==> config.mk <==
export PLATFORM = asap7
export DESIGN_NAME = ram_arbiter_flat
export DESIGN_NICKNAME = d
export VERILOG_FILES = /design/src/rtl/ram_arbiter_if.sv /design/src/rtl/ram_arbiter.sv /design/src/flat_wrapper.sv
export SDC_FILE = /design/constraint.sdc
export NUM_CORES = 1
export LEC_CHECK = 0
export BUFFER_PORTS_ARGS = -buffer_cell BUFx2_ASAP7_75t_R
export CORE_ASPECT_RATIO = 1.4
export CORE_MARGIN = 3
export CORE_UTILIZATION = 44
export CORNER = BC
export CTS_CLUSTER_SIZE = 10
export DETAILED_ROUTE_END_ITERATION = 10
export PLACE_DENSITY = 0.71
export RECOVER_POWER = 100
export SYNTH_ARGS = -nofsm -noshare
export SYNTH_HDL_FRONTEND = slang
export SYNTH_SLANG_ARGS = --single-unit
==> constraint.sdc <==
# times in ps, capacitances in fF
create_clock -name clk -period 260 [get_ports clk]
set_clock_uncertainty 5 [all_clocks]
set_input_delay 39 -clock clk [delete_from_list [all_inputs] [get_ports clk]]
set_output_delay 39 -clock clk [all_outputs]
set_load 0.5 [all_outputs]
==> src/rtl/ram_arbiter_if.sv <==
// Request/response and RAM command bundle shared by two requesters, the arbiter and the command RAM.
// The slave modport is the arbiter's view; the master modport is the requester/RAM side.
interface ram_arbiter_if #(
  parameter int ADDR_SIZE = 8
);
  logic                 req_valid0, req_valid1;
  logic                 req_we0, req_we1;
  logic [ADDR_SIZE-1:0] req_addr0, req_addr1;
  logic [ADDR_SIZE-1:0] req_wdata0, req_wdata1;
  logic                 req_ready0, req_ready1;
  logic                 rsp_valid0, rsp_valid1;
  logic [ADDR_SIZE-1:0] rsp_data;
  logic                 rsp_err;
  logic                 busy;
  logic [ADDR_SIZE+1:0] ram_din;
  logic                 ram_rx_valid;
  logic [ADDR_SIZE-1:0] ram_dout;
  logic                 ram_tx_valid;

  modport slave (
    input  req_valid0, req_valid1, req_we0, req_we1, req_addr0, req_addr1,
           req_wdata0, req_wdata1, ram_dout, ram_tx_valid,
    output req_ready0, req_ready1, rsp_valid0, rsp_valid1, rsp_data, rsp_err,
           busy, ram_din, ram_rx_valid
  );

  modport master (
    output req_valid0, req_valid1, req_we0, req_we1, req_addr0, req_addr1,
           req_wdata0, req_wdata1, ram_dout, ram_tx_valid,
    input  req_ready0, req_ready1, rsp_valid0, rsp_valid1, rsp_data, rsp_err,
           busy, ram_din, ram_rx_valid
  );
endinterface

==> src/rtl/ram_arbiter.sv <==
// Round-robin arbiter serialising two requesters onto the two-beat command RAM; write ack 3 cycles after accept,
// read 4 (3+TIMEOUT on timeout); req_ready only rises in IDLE, so requesters simply hold valid while busy.
module ram_arbiter #(
  parameter int ADDR_SIZE = 8,
  parameter int TIMEOUT   = 4
) (
  input logic          clk,
  input logic          rst,
  ram_arbiter_if.slave bus
);
  typedef enum logic [1:0] {IDLE, ADDR, DATA, WAIT_RD} state_t;
  localparam logic [3:0] TIMEOUT_CNT = 4'(TIMEOUT);

  state_t               state_q, state_d;
  logic                 last_grant_q, last_grant_d;
  logic                 owner_q, owner_d;
  logic                 we_q, we_d;
  logic [ADDR_SIZE-1:0] addr_q, addr_d;
  logic [ADDR_SIZE-1:0] wdata_q, wdata_d;
  logic [3:0]           cnt_q, cnt_d;
  logic                 rsp_valid0_q, rsp_valid0_d;
  logic                 rsp_valid1_q, rsp_valid1_d;
  logic [ADDR_SIZE-1:0] rsp_data_q, rsp_data_d;
  logic                 rsp_err_q, rsp_err_d;
  logic                 grant0, grant1;
  logic [ADDR_SIZE+1:0] ram_din_c;
  logic                 ram_rx_valid_c;

  always_comb begin
    grant0 = 1'b0;
    grant1 = 1'b0;
    if (state_q == IDLE) begin
      if (bus.req_valid0 && bus.req_valid1) begin
        // a tie goes to whichever requester was not served last
        grant0 = last_grant_q;
        grant1 = ~last_grant_q;
      end else begin
        grant0 = bus.req_valid0;
        grant1 = bus.req_valid1;
      end
    end
  end

  always_comb begin
    state_d        = state_q;
    last_grant_d   = last_grant_q;
    owner_d        = owner_q;
    we_d           = we_q;
    addr_d         = addr_q;
    wdata_d        = wdata_q;
    cnt_d          = cnt_q;
    rsp_valid0_d   = 1'b0;
    rsp_valid1_d   = 1'b0;
    rsp_data_d     = '0;
    rsp_err_d      = 1'b0;
    ram_din_c      = '0;
    ram_rx_valid_c = 1'b0;
    case (state_q)
      IDLE: begin
        if (grant0 || grant1) begin
          owner_d      = grant1;
          last_grant_d = grant1;
          we_d         = grant1 ? bus.req_we1    : bus.req_we0;
          addr_d       = grant1 ? bus.req_addr1  : bus.req_addr0;
          wdata_d      = grant1 ? bus.req_wdata1 : bus.req_wdata0;
          state_d      = ADDR;
        end
      end
      ADDR: begin
        ram_din_c      = {(we_q ? 2'b00 : 2'b10), addr_q};
        ram_rx_valid_c = 1'b1;
        state_d        = DATA;
      end
      DATA: begin
        ram_rx_valid_c = 1'b1;
        if (we_q) begin
          ram_din_c    = {2'b01, wdata_q};
          rsp_valid0_d = ~owner_q;
          rsp_valid1_d = owner_q;
          state_d      = IDLE;
        end else begin
          ram_din_c = {2'b11, {ADDR_SIZE{1'b0}}};
          cnt_d     = '0;
          state_d   = WAIT_RD;
        end
      end
      WAIT_RD: begin
        if (bus.ram_tx_valid) begin
          rsp_valid0_d = ~owner_q;
          rsp_valid1_d = owner_q;
          rsp_data_d   = bus.ram_dout;
          state_d      = IDLE;
        end else begin
          cnt_d = cnt_q + 4'd1;
          if (cnt_d == TIMEOUT_CNT) begin
            rsp_valid0_d = ~owner_q;
            rsp_valid1_d = owner_q;
            rsp_err_d    = 1'b1;
            state_d      = IDLE;
          end
        end
      end
      default: state_d = IDLE;
    endcase
  end

  always_ff @(posedge clk or posedge rst) begin
    if (rst) begin
      state_q      <= IDLE;
      last_grant_q <= 1'b1;
      owner_q      <= 1'b0;
      we_q         <= 1'b0;
      addr_q       <= '0;
      wdata_q      <= '0;
      cnt_q        <= '0;
      rsp_valid0_q <= 1'b0;
      rsp_valid1_q <= 1'b0;
      rsp_data_q   <= '0;
      rsp_err_q    <= 1'b0;
    end else begin
      state_q      <= state_d;
      last_grant_q <= last_grant_d;
      owner_q      <= owner_d;
      we_q         <= we_d;
      addr_q       <= addr_d;
      wdata_q      <= wdata_d;
      cnt_q        <= cnt_d;
      rsp_valid0_q <= rsp_valid0_d;
      rsp_valid1_q <= rsp_valid1_d;
      rsp_data_q   <= rsp_data_d;
      rsp_err_q    <= rsp_err_d;
    end
  end

  assign bus.req_ready0   = grant0;
  assign bus.req_ready1   = grant1;
  assign bus.rsp_valid0   = rsp_valid0_q;
  assign bus.rsp_valid1   = rsp_valid1_q;
  assign bus.rsp_data     = rsp_data_q;
  assign bus.rsp_err      = rsp_err_q;
  assign bus.busy         = (state_q != IDLE);
  assign bus.ram_din      = ram_din_c;
  assign bus.ram_rx_valid = ram_rx_valid_c;
endmodule

==> src/flat_wrapper.sv <==
// flat-port wrapper written by rule: the top's interface ports become plain ports
module ram_arbiter_flat 
#(
  parameter int ADDR_SIZE = 8,
  parameter int TIMEOUT   = 4
)
  (clk, rst, bus_req_valid0, bus_req_valid1, bus_req_we0, bus_req_we1, bus_req_addr0, bus_req_addr1, bus_req_wdata0, bus_req_wdata1, bus_ram_dout, bus_ram_tx_valid, bus_req_ready0, bus_req_ready1, bus_rsp_valid0, bus_rsp_valid1, bus_rsp_data, bus_rsp_err, bus_busy, bus_ram_din, bus_ram_rx_valid);
  ram_arbiter_if #(.ADDR_SIZE(ADDR_SIZE)) bus_i ();
  input logic clk;
  input logic rst;
  input wire logic [$bits(bus_i.req_valid0)-1:0] bus_req_valid0;
  input wire logic [$bits(bus_i.req_valid1)-1:0] bus_req_valid1;
  input wire logic [$bits(bus_i.req_we0)-1:0] bus_req_we0;
  input wire logic [$bits(bus_i.req_we1)-1:0] bus_req_we1;
  input wire logic [$bits(bus_i.req_addr0)-1:0] bus_req_addr0;
  input wire logic [$bits(bus_i.req_addr1)-1:0] bus_req_addr1;
  input wire logic [$bits(bus_i.req_wdata0)-1:0] bus_req_wdata0;
  input wire logic [$bits(bus_i.req_wdata1)-1:0] bus_req_wdata1;
  input wire logic [$bits(bus_i.ram_dout)-1:0] bus_ram_dout;
  input wire logic [$bits(bus_i.ram_tx_valid)-1:0] bus_ram_tx_valid;
  output wire logic [$bits(bus_i.req_ready0)-1:0] bus_req_ready0;
  output wire logic [$bits(bus_i.req_ready1)-1:0] bus_req_ready1;
  output wire logic [$bits(bus_i.rsp_valid0)-1:0] bus_rsp_valid0;
  output wire logic [$bits(bus_i.rsp_valid1)-1:0] bus_rsp_valid1;
  output wire logic [$bits(bus_i.rsp_data)-1:0] bus_rsp_data;
  output wire logic [$bits(bus_i.rsp_err)-1:0] bus_rsp_err;
  output wire logic [$bits(bus_i.busy)-1:0] bus_busy;
  output wire logic [$bits(bus_i.ram_din)-1:0] bus_ram_din;
  output wire logic [$bits(bus_i.ram_rx_valid)-1:0] bus_ram_rx_valid;
  assign bus_i.req_valid0 = bus_req_valid0;
  assign bus_i.req_valid1 = bus_req_valid1;
  assign bus_i.req_we0 = bus_req_we0;
  assign bus_i.req_we1 = bus_req_we1;
  assign bus_i.req_addr0 = bus_req_addr0;
  assign bus_i.req_addr1 = bus_req_addr1;
  assign bus_i.req_wdata0 = bus_req_wdata0;
  assign bus_i.req_wdata1 = bus_req_wdata1;
  assign bus_i.ram_dout = bus_ram_dout;
  assign bus_i.ram_tx_valid = bus_ram_tx_valid;
  assign bus_req_ready0 = bus_i.req_ready0;
  assign bus_req_ready1 = bus_i.req_ready1;
  assign bus_rsp_valid0 = bus_i.rsp_valid0;
  assign bus_rsp_valid1 = bus_i.rsp_valid1;
  assign bus_rsp_data = bus_i.rsp_data;
  assign bus_rsp_err = bus_i.rsp_err;
  assign bus_busy = bus_i.busy;
  assign bus_ram_din = bus_i.ram_din;
  assign bus_ram_rx_valid = bus_i.ram_rx_valid;
  ram_arbiter #(.ADDR_SIZE(ADDR_SIZE), .TIMEOUT(TIMEOUT)) u_core (.clk(clk), .rst(rst), .bus(bus_i));
endmodule
* After elaboration in Yosys (flattened, before gate mapping)
Cells that the tools add are included. Widths: inputs -> output; s select.
Operators by class: add/sub/neg operators 1, equal/unequal tests 8, multiplexer cells 32, bitwise operators 2, reductions and logical operators 9
Operators with widths (count):
- $mux 8 | 4
- $pmux 10 s2 | 1
- $mux 1 | 15
- $mux 10 | 1
- $mux 2 | 5
- $mux 4 | 2
- $pmux 2 s4 | 1
- $pmux 4 s2 | 1
- $ne 2x2->1 const B | 3
- $add 4x1->4 const B | 1
- $eq 2x2->1 const B | 2
- $eq 4x3->1 const B | 1
- $pmux 1 s2 | 2
- $reduce_and 2->1 | 2
- $reduce_bool 2->1 | 2
- $ne 3x2->1 const B | 1
- $reduce_and 3->1 | 1
- $eq 2x1->1 const B | 1
- $logic_not 2->1 | 1
- $not 1->1 | 2
- $reduce_or 2->1 | 1
- $logic_and 1x1->1 | 1
- $logic_or 1x1->1 | 1
Storage, ports and cells: register bits 36, bits of input ports 47, output and inout port bits 25, logic and storage cells 63

* Depth between registers and ports, before layout
Gate-level depths: netlist of the first run.
word-level depth 6, gate-level depth with buffers 8, gate-level depth less buffers 5

* Worst setup path before layout of the first run
OpenSTA, ideal clock, no wires.
path type register -> register, from register u_core.state_q[0], to register u_core.rsp_valid1_q, in the netlist u_core.bus.rsp_valid1, setup time 14.9 ps, arrival 153.5 ps, data required time 240.1 ps, path slack 86.6 ps, cell stages (with the launch flop) 7, path buffers 2, clock period less this slack 173.4 ps, path through DFFASRHQNx1 BUFx6f INVx4 OR3x1 BUFx6f OA211x2 NOR2x1
On the way: word-level cells in the longest chain between the ends 2, elaborated cells between the ends (all ways) 3, those cells by class 2 x eq/ne; 1 x mux
Ends and longest elaborated chain:
- from (decl) | line ram_arbiter.sv:14 | state_t state_q, state_d;
- from (signal assigned) | line ram_arbiter.sv:121 | state_q <= state_d;
- $eq 2x2->1 | line ram_arbiter.sv:58 | case (state_q)
- $pmux 1 s2 (*) | line ram_arbiter.sv:58
- via u_core.rsp_valid1_d | line ram_arbiter.sv:22 | logic rsp_valid1_q, rsp_valid1_d;
- to (signal assigned) | line ram_arbiter.sv:129 | rsp_valid1_q <= rsp_valid1_d;
- to (decl) | line ram_arbiter.sv:22
Mark *: on every way through the listed nets, which the timed path passes. The rest lies on a longest branch. A chain may end at the register's enable or synchronous reset.

* Final worst setup path of the first run
from register u_core.state_q[1], to output port bus_ram_din[1]
On the way: word-level cells in the longest chain between the ends 2, elaborated cells between the ends (all ways) 3, those cells by class 2 x eq/ne; 1 x mux
Ends and longest elaborated chain:
- $eq 2x2->1 or $eq 2x1->1 (tied branches) | line ram_arbiter.sv:58
- $pmux 10 s2 (*) | line ram_arbiter.sv:58
- to (decl) | line flat_wrapper.sv:28 | output wire logic [$bits(bus_i.ram_din)-1:0] bus_ram_din;
Mark *: on every way between the ends. The rest lies on a longest branch, timed or not.

==> results of run 1 <==
[registers in the layout, indices dropped and copies added (netlist names)]
register and cells:
u_core.cnt_q 4, u_core.bus.rsp_err 1, u_core.we_q 1, u_core.last_grant_q 1
u_core.bus.rsp_data 8, u_core.state_q 2, u_core.addr_q 8, u_core.bus.rsp_valid0 1
u_core.wdata_q 8, u_core.bus.rsp_valid1 1, u_core.owner_q 1
[worst max-delay path: cells and delay by family, from the launching register on]
kind / cells / cell delay (ps)
AND/OR/NAND/NOR: 1 / 54
AO/OA/AOI/OAI: 1 / 19
flip-flops: 1 / 73
buffers and inverters: 1 / 17
[layer usage]
metal  part of all wire (%)  track usage, %  up-vias
M5                       15           3.998        2
M3                       40           6.582      134
M6                        0               0        0
M4                       16           3.506       61
M1                        -               -      816
M2                       30           7.238     1153
M7                        0               0        -
[how the worst max path moves through the flow]
stage	startpoint	end	slack, ps	depth (start not counted)
2_1_floorplan	u_core.state_q[0]	u_core.bus.rsp_valid1	87	6
3_3_place_gp	u_core.state_q[0]	u_core.addr_q[0]	51	6
3_5_place_dp	u_core.state_q[0]	u_core.addr_q[2]	49	6
4_1_cts	u_core.state_q[0]	bus_req_ready1	7	5
5_1_grt	u_core.state_q[1]	bus_ram_din[5]	3	3
6_report	u_core.state_q[1]	bus_ram_din[1]	12	3
[power by group]
part | switching [W] | leakage [nW] | internal, W
Sequential | 0.0000928 | 4.10 | 0.000310
Clock | 0.0000672 | 0.489 | 0.0000568
Combinational | 0.000299 | 11.7 | 0.000255
[cell usage in the layout, fill, tap and decap left out]
master	instances
OR3x1	1
OAI21x1	3
AO21x1	6
AND4x1	2
AOI22x1	17
INVx11	1
AOI221x1	1
AO32x1	1
AND3x1	9
OA211x2	2
OAI22x1	8
AND5x1	1
OR4x1	1
NAND3x2	1
INVx4	1
NAND2x1	22
DFFASRHQNx1	36
INVx1	23
AND2x2	4
BUFx12	1
BUFx3	3
XOR2x2	1
OA21x2	5
AO22x1	1
BUFx6f	2
BUFx2	81
AO221x1	1
AOI21x1	18
AO21x2	1
NOR2x1	5
TIEHIx1	36
[through the flow]
stage               total power (W)  setup WS, ps  utilization [%]
global placement          0.0009617         51.10            58.59
floorplan                 0.0008741         86.61                -
global route               0.001128         2.816            59.89
detailed placement        0.0009668         49.11            58.59
CTS                        0.001087         6.903            59.66
finish                     0.001081         11.86            59.89
[cell families after synthesis]
family | after synthesis
AO/OA/AOI/OAI | 64
buffers and inverters | 37
XOR/XNOR | 1
flip-flops | 36
AND/OR/NAND/NOR | 46
other | 1
[cells in the mapped netlist, drive strengths merged, types with 2 or more instances]
cell        n  area share, %
AO21        7            2.1
OA211       2           0.80
AOI21      18            7.2
AND2        4            1.4
BUF        12            6.0
AND4        2           0.70
OAI22       8            4.0
OAI21       3            1.2
NOR2        5            1.5
OA21        5            1.7
AOI22      17            8.5
DFFASRHQN  36             47
INV        25            4.4
AND3        9            2.7
NAND2      22            6.6
[repair_timing]
item / 4_1_cts / 5_1_grt
resized for setup: 0 / 0
setup buffers: 0 / 2
endpoints found under the setup margin: 0 / 7
hold buffers: 0 / 1
endpoints found under the hold margin: 0 / 1
[cell type report]
class	count	area share, %
Sequential cell	36	36.19
Multi-Input combinational cell	111	33.22
Clock buffer	7	1.779
Timing Repair Buffer	80	15.97
Tap cell	68	5.259
Tie cell	36	4.176
Inverter	25	3.403
==> metrics.md, run 1 <==
| Metric | Value |
|---|---|
| GRT Residual Overflow | 0 |
| RSZ-0062 raised after global routing | false |
| Synthesized area | 29.31 µm² |
| Clock Sinks | 36 |
| # setup viols final | 0 |
| Power density cells | 28660 nW/µm² |
| Cells after Synth | 185 |
| Crit Path Max Fanout | 9 |
| Async set-reset flop share out of synthesis | 100.0% |
| Worst Setup Path Type | register to primary output |
| WHS Endpoint | u_core.bus.rsp_data[1] |
| F_max | 4.030 GHz |
| Adder-cell area share of the yosys netlist | 0% |
| Routability Congestion | 0.5331 |
| Finished Cell Area | 37.70 µm² |
| Fin. Hold Viols | 0 |
| Worst slew pin tran | 88.82 ps |
| Register-to-Register Path Depth | 6 |
| Post-placement cell count | 353 |
| Clk Tree Root Cell | BUFx2 |
| Die height | 15.66 µm |
| I/O pin cnt | 72 |
| Area of the core | 62.96 µm² |
| Via Count | 2166 |
| Hold Slack | 3.257 ps |
| Post-Layout Cell Count | 363 |
| Nets | 342 |
| Via density | 5.967 |
| Post-synthesis cell type count | 33 |
| Clk slew on worst S/H paths | 25 ps |
| Register area | 13.65 µm² |
| Clk Latency, worst-skew pair | 38 ps |
| CTS tree | done |
| Pin count of the biggest net entering global routing | 24 |
| Largest family of logic cells by synthesized area | compound AO/OA/AOI/OAI gates |
| Share of layout cells above drive strength 1 | 34.92% |
| Slew HR | 72.24% |
| M3 Wirelength | 281 µm |
| Worst path max stage delay | 73 ps |
| Post-synthesis compound-gate area fraction | 27.51% |
| Wire length on M4 | 112 µm |
| Slowest CP cell | DFFASRHQNx1 |
| Ys Warns | 1 |
| Worst setup SP type | register |
| Yosys reg bits | 36 |
| Flop2flop setup slack | 43 ps |
| Hold Crit Class | input port to register |
| M2 Wirelength | 211 µm |
| Status | complete, no violations |
| Reg2reg start | u_core.state_q[0] |
| Wire length per cell | 1.956 µm |
| P_leak | 16.25 nW |
| I/O Buffers | 71 |
| Simple-gate area share of the yosys netlist | 14.88% |
| DRC viols | 0 |
| Routed Antenna Nets | 0 |
| Worst hold start | bus_ram_dout[1] |
| CP endpoint kind | primary output |
| Num CTS Buffers | 5 |
| H-tree Lvls | 2 |
| Antenna cells | 0 |
| Total negative slack | 0 ps |
| Area occupied by multi-input gates | 12.52 µm² |
| Crit path cell chain | OR3x1 > OAI22x1 > BUFx2 |
| MaxCap Viol Count | 0 |
| Hpwl dp | 580.2 µm |
| Num rows | 34 |
| 1st-pass router iterations | 4 |
| DIE WIDTH | 12.90 µm |
| Xor/xnor share of the synthesized area | 0.5473% |
| Seq/Total Area, Yosys | 46.57% |
| Critical Path AT | 204 ps |
| Max Transition Viols Final | 0 |
| Tmin final | 248.1 ps |
| Gr usage total | 4.210% |
| WP data required | 216 ps |
| Die area | 201.9 µm² |
| Hold Path Depth | 2 |
| Max Root-Sink Buffers | 2 |
| Number of global-route vias before repair | 2019 |
| First-pass GRT wire length | 1.068 mm |
| Final period utilization | 95.44% |
| First DRT Iteration DRCs | 63 |
| Dominant synthesized flop cell | DFFASRHQNx1 |
| RR Endpoint | u_core.addr_q[4] |
| Fillers | 376 |
| Synthesis-to-layout area growth | 28.66% |
| Placed Area | 36.89 µm² |
| Worst VDD drop | 5.199 mV |
| Synthesized area per cell | 0.1584 µm² |
| Initial core utilization | 46.55% |
| Total Routed Length | 710 µm |
(Power assumes the default switching activity.)
==> inputs of run 2 (changes only) <==
Settings changed: CORE_UTILIZATION 44 to 30, CTS_BUF_LIST from default to BUFx8_ASAP7_75t_R, PLACE_DENSITY 0.71 to default.
==> run 2 against run 1 <==
First-iteration DRC count shrank 49%. Setup slack gained 0.10 ps. Count of clock-buffer cells in the layout shrank 2. Die area grew 26%. Register-to-register slack lost 14 ps. Sequential cell count is the same. Clock power grew 27%. Critical endpoint unchanged.
==> metrics.md, run 2 (synthesis results as in run 1) <==
| Metric | Value |
|---|---|
| Status | complete, no violations |
| M2 Wirelength | 223 µm |
| CP endpoint kind | primary output |
| Cts hold-fix bufs | 0 |
| Wire length on M4 | 74 µm |
| Share of layout cells above drive strength 1 | 33.56% |
| I/O Buffers | 71 |
| Post-placement cell count | 369 |
| Tmin final | 248.0 ps |
| Critical Path AT | 204 ps |
| Hold Path Depth | 2 |
| M3 Wirelength | 342 µm |
| Initial core utilization | 31.08% |
| Max Root-Sink Buffers | 2 |
| Pin count of the biggest net entering global routing | 31 |
| CP startpoint | u_core.state_q[0] |
| Wire length per cell | 2.090 µm |
| Switching pwr | 0.0004607 W |
| Clock Sinks | 36 |
| Synthesis-to-layout area growth | 30.20% |
| Worst VDD drop | 5.658 mV |
| Worst hold start | bus_ram_dout[6] |
| Worst setup SP type | register |
| Sw frac | 41.60% |
| RR Endpoint | u_core.addr_q[4] |
| Total Routed Length | 786 µm |
| H-tree Lvls | 2 |
| Area of the core | 94.30 µm² |
| Most frequent cells in the layout | BUFx2 (74), DFFASRHQNx1 (36), TIEHIx1 (36) |
| Max Transition Viols Final | 0 |
| Worst setup path end | bus_ram_din[1] |
| Clk slew on worst S/H paths | 11 ps |
| I/O pin cnt | 72 |
| Worst slew pin tran | 101.3 ps |
| Int Pwr | 0.0006467 W |
| Flop pwr share | 37.2% |
| Routability Congestion | 0.5222 |
| Gr usage total | 3.762% |
| Fillers | 508 |
| Via Count | 2134 |
| Antenna cells | 0 |
| Number of global-route vias before repair | 2086 |
| DIE WIDTH | 14.35 µm |
| Clock power share | 14.2% |
| Commonest non-fill, non-tap cell in the layout | BUFx2 |
| Slew HR | 68.35% |
| WP data required | 216 ps |
| Gate power share | 48.5% |
| 1st-pass router iterations | 2 |
| F_max | 4.032 GHz |
| Clk Tree Root Cell | BUFx8 |
| RSZ-0062 raised after global routing | false |
| Flop2flop setup slack | 28 ps |
| Via density | 5.676 |
| Hpwl dp | 650 µm |
| CTS tree | done |
| First-pass GRT wire length | 1.191 mm |
| Final period utilization | 95.40% |
| Die area | 254.0 µm² |
| Num rows | 42 |
| Worst Setup Path Type | register to primary output |
| Fin. Hold Viols | 0 |
| Postcts setup bufs | 0 |
| First DRT Iteration DRCs | 32 |
| # setup viols final | 0 |
| DRC viols | 0 |
| Num CTS Buffers | 5 |
| Reg2reg start | u_core.state_q[1] |
| Power density cells | 29020 nW/µm² |
| GRT Residual Overflow | 0 |
| Nets | 339 |
| Die height | 17.69 µm |
| Total negative slack | 0 ps |
| Power after layout | 0.001107 W |
| MaxCap Viol Count | 0 |
| Crit Path Max Fanout | 9 |
| Routed Antenna Nets | 0 |
| Post-cts resize count | 0 |
| P_leak | 16.23 nW |
| Hold Crit Class | input port to register |
| Register-to-Register Path Depth | 5 |
| Clk Latency, worst-skew pair | 36 ps |
| Post-Layout Cell Count | 376 |
==> run 2: changes by cell type in the layout (fill, tap and decap cells not counted) <==
cell	before	now
BUFx2	81	74
BUFx8	0	5
AO21x1	6	7
AO21x2	1	0
BUFx12	1	0
BUFx3	3	2
BUFx6f	2	1
INVx1	23	24
INVx2	0	1
==> run 2: through the flow <==
| stage | cell area, µm² | hold slack, ps | worst slack, ps | util [%] |
|---|---|---|---|---|
| after floorplan | 30.84 | 33.33 | 86.61 | - |
| after global placement | 37.30 | 34.58 | 50.25 | 39.55 |
| after detailed placement | 37.30 | 35.33 | 48.56 | 39.55 |
| after CTS | 38.27 | 6.251 | 8.773 | 40.58 |
| after global routing | 38.16 | 5.977 | 2.103 | 40.46 |
| final | 38.16 | 7.390 | 11.96 | 40.46 |
==> run 2: power by group through the flow <==
stage | clock, W | combinational, W | sequential, W
final | 0.000158 | 0.000538 | 0.000412
after detailed placement | 0 | 0.000551 | 0.000418
after global placement | 0 | 0.000546 | 0.000417
after CTS | 0.000162 | 0.000552 | 0.000414
after floorplan | 0 | 0.000484 | 0.000390
after global routing | 0.000168 | 0.000574 | 0.000419
==> run 2: final cells by class <==
type | count | area, µm² | share of cell area (%)
clock buffers | 5 | 0.8748 | 2.293
well taps | 84 | 2.449 | 6.420
tie cells | 36 | 1.575 | 4.127
multi-input cells | 111 | 12.51 | 32.79
repair buffers | 77 | 5.715 | 14.98
clock inverters | 2 | 0.1021 | 0.2675
inverters | 25 | 1.283 | 3.363
flip-flops and latches | 36 | 13.65 | 35.77
==> run 2: how the worst min path moves through the flow <==
| stage | end | slack, ps |
|---|---|---|
| after floorplan | u_core.bus.rsp_data[0] | 33 |
| after global placement | u_core.bus.rsp_valid1 | 35 |
| after detailed placement | u_core.bus.rsp_valid1 | 35 |
| after CTS | u_core.bus.rsp_data[6] | 6 |
| after global routing | u_core.bus.rsp_data[5] | 6 |
| final | u_core.bus.rsp_data[6] | 7 |
==> run 2: worst max-delay path: stages (launching register included) <==
cell and delay [ps]:
DFFASRHQNx1 69, INVx4 13, OR3x1 47, OAI22x1 18, BUFx2 17
==> run 2: layer usage <==
metal  share of wire, %  global-route usage, %  up-vias
M1                    -                      -      810
M2                   28                  5.825     1109
M3                   44                  6.652      127
M4                  9.4                  1.852       84
M5                   18                  4.504        4
M6                    0                      0        0
M7                    0                      0        -
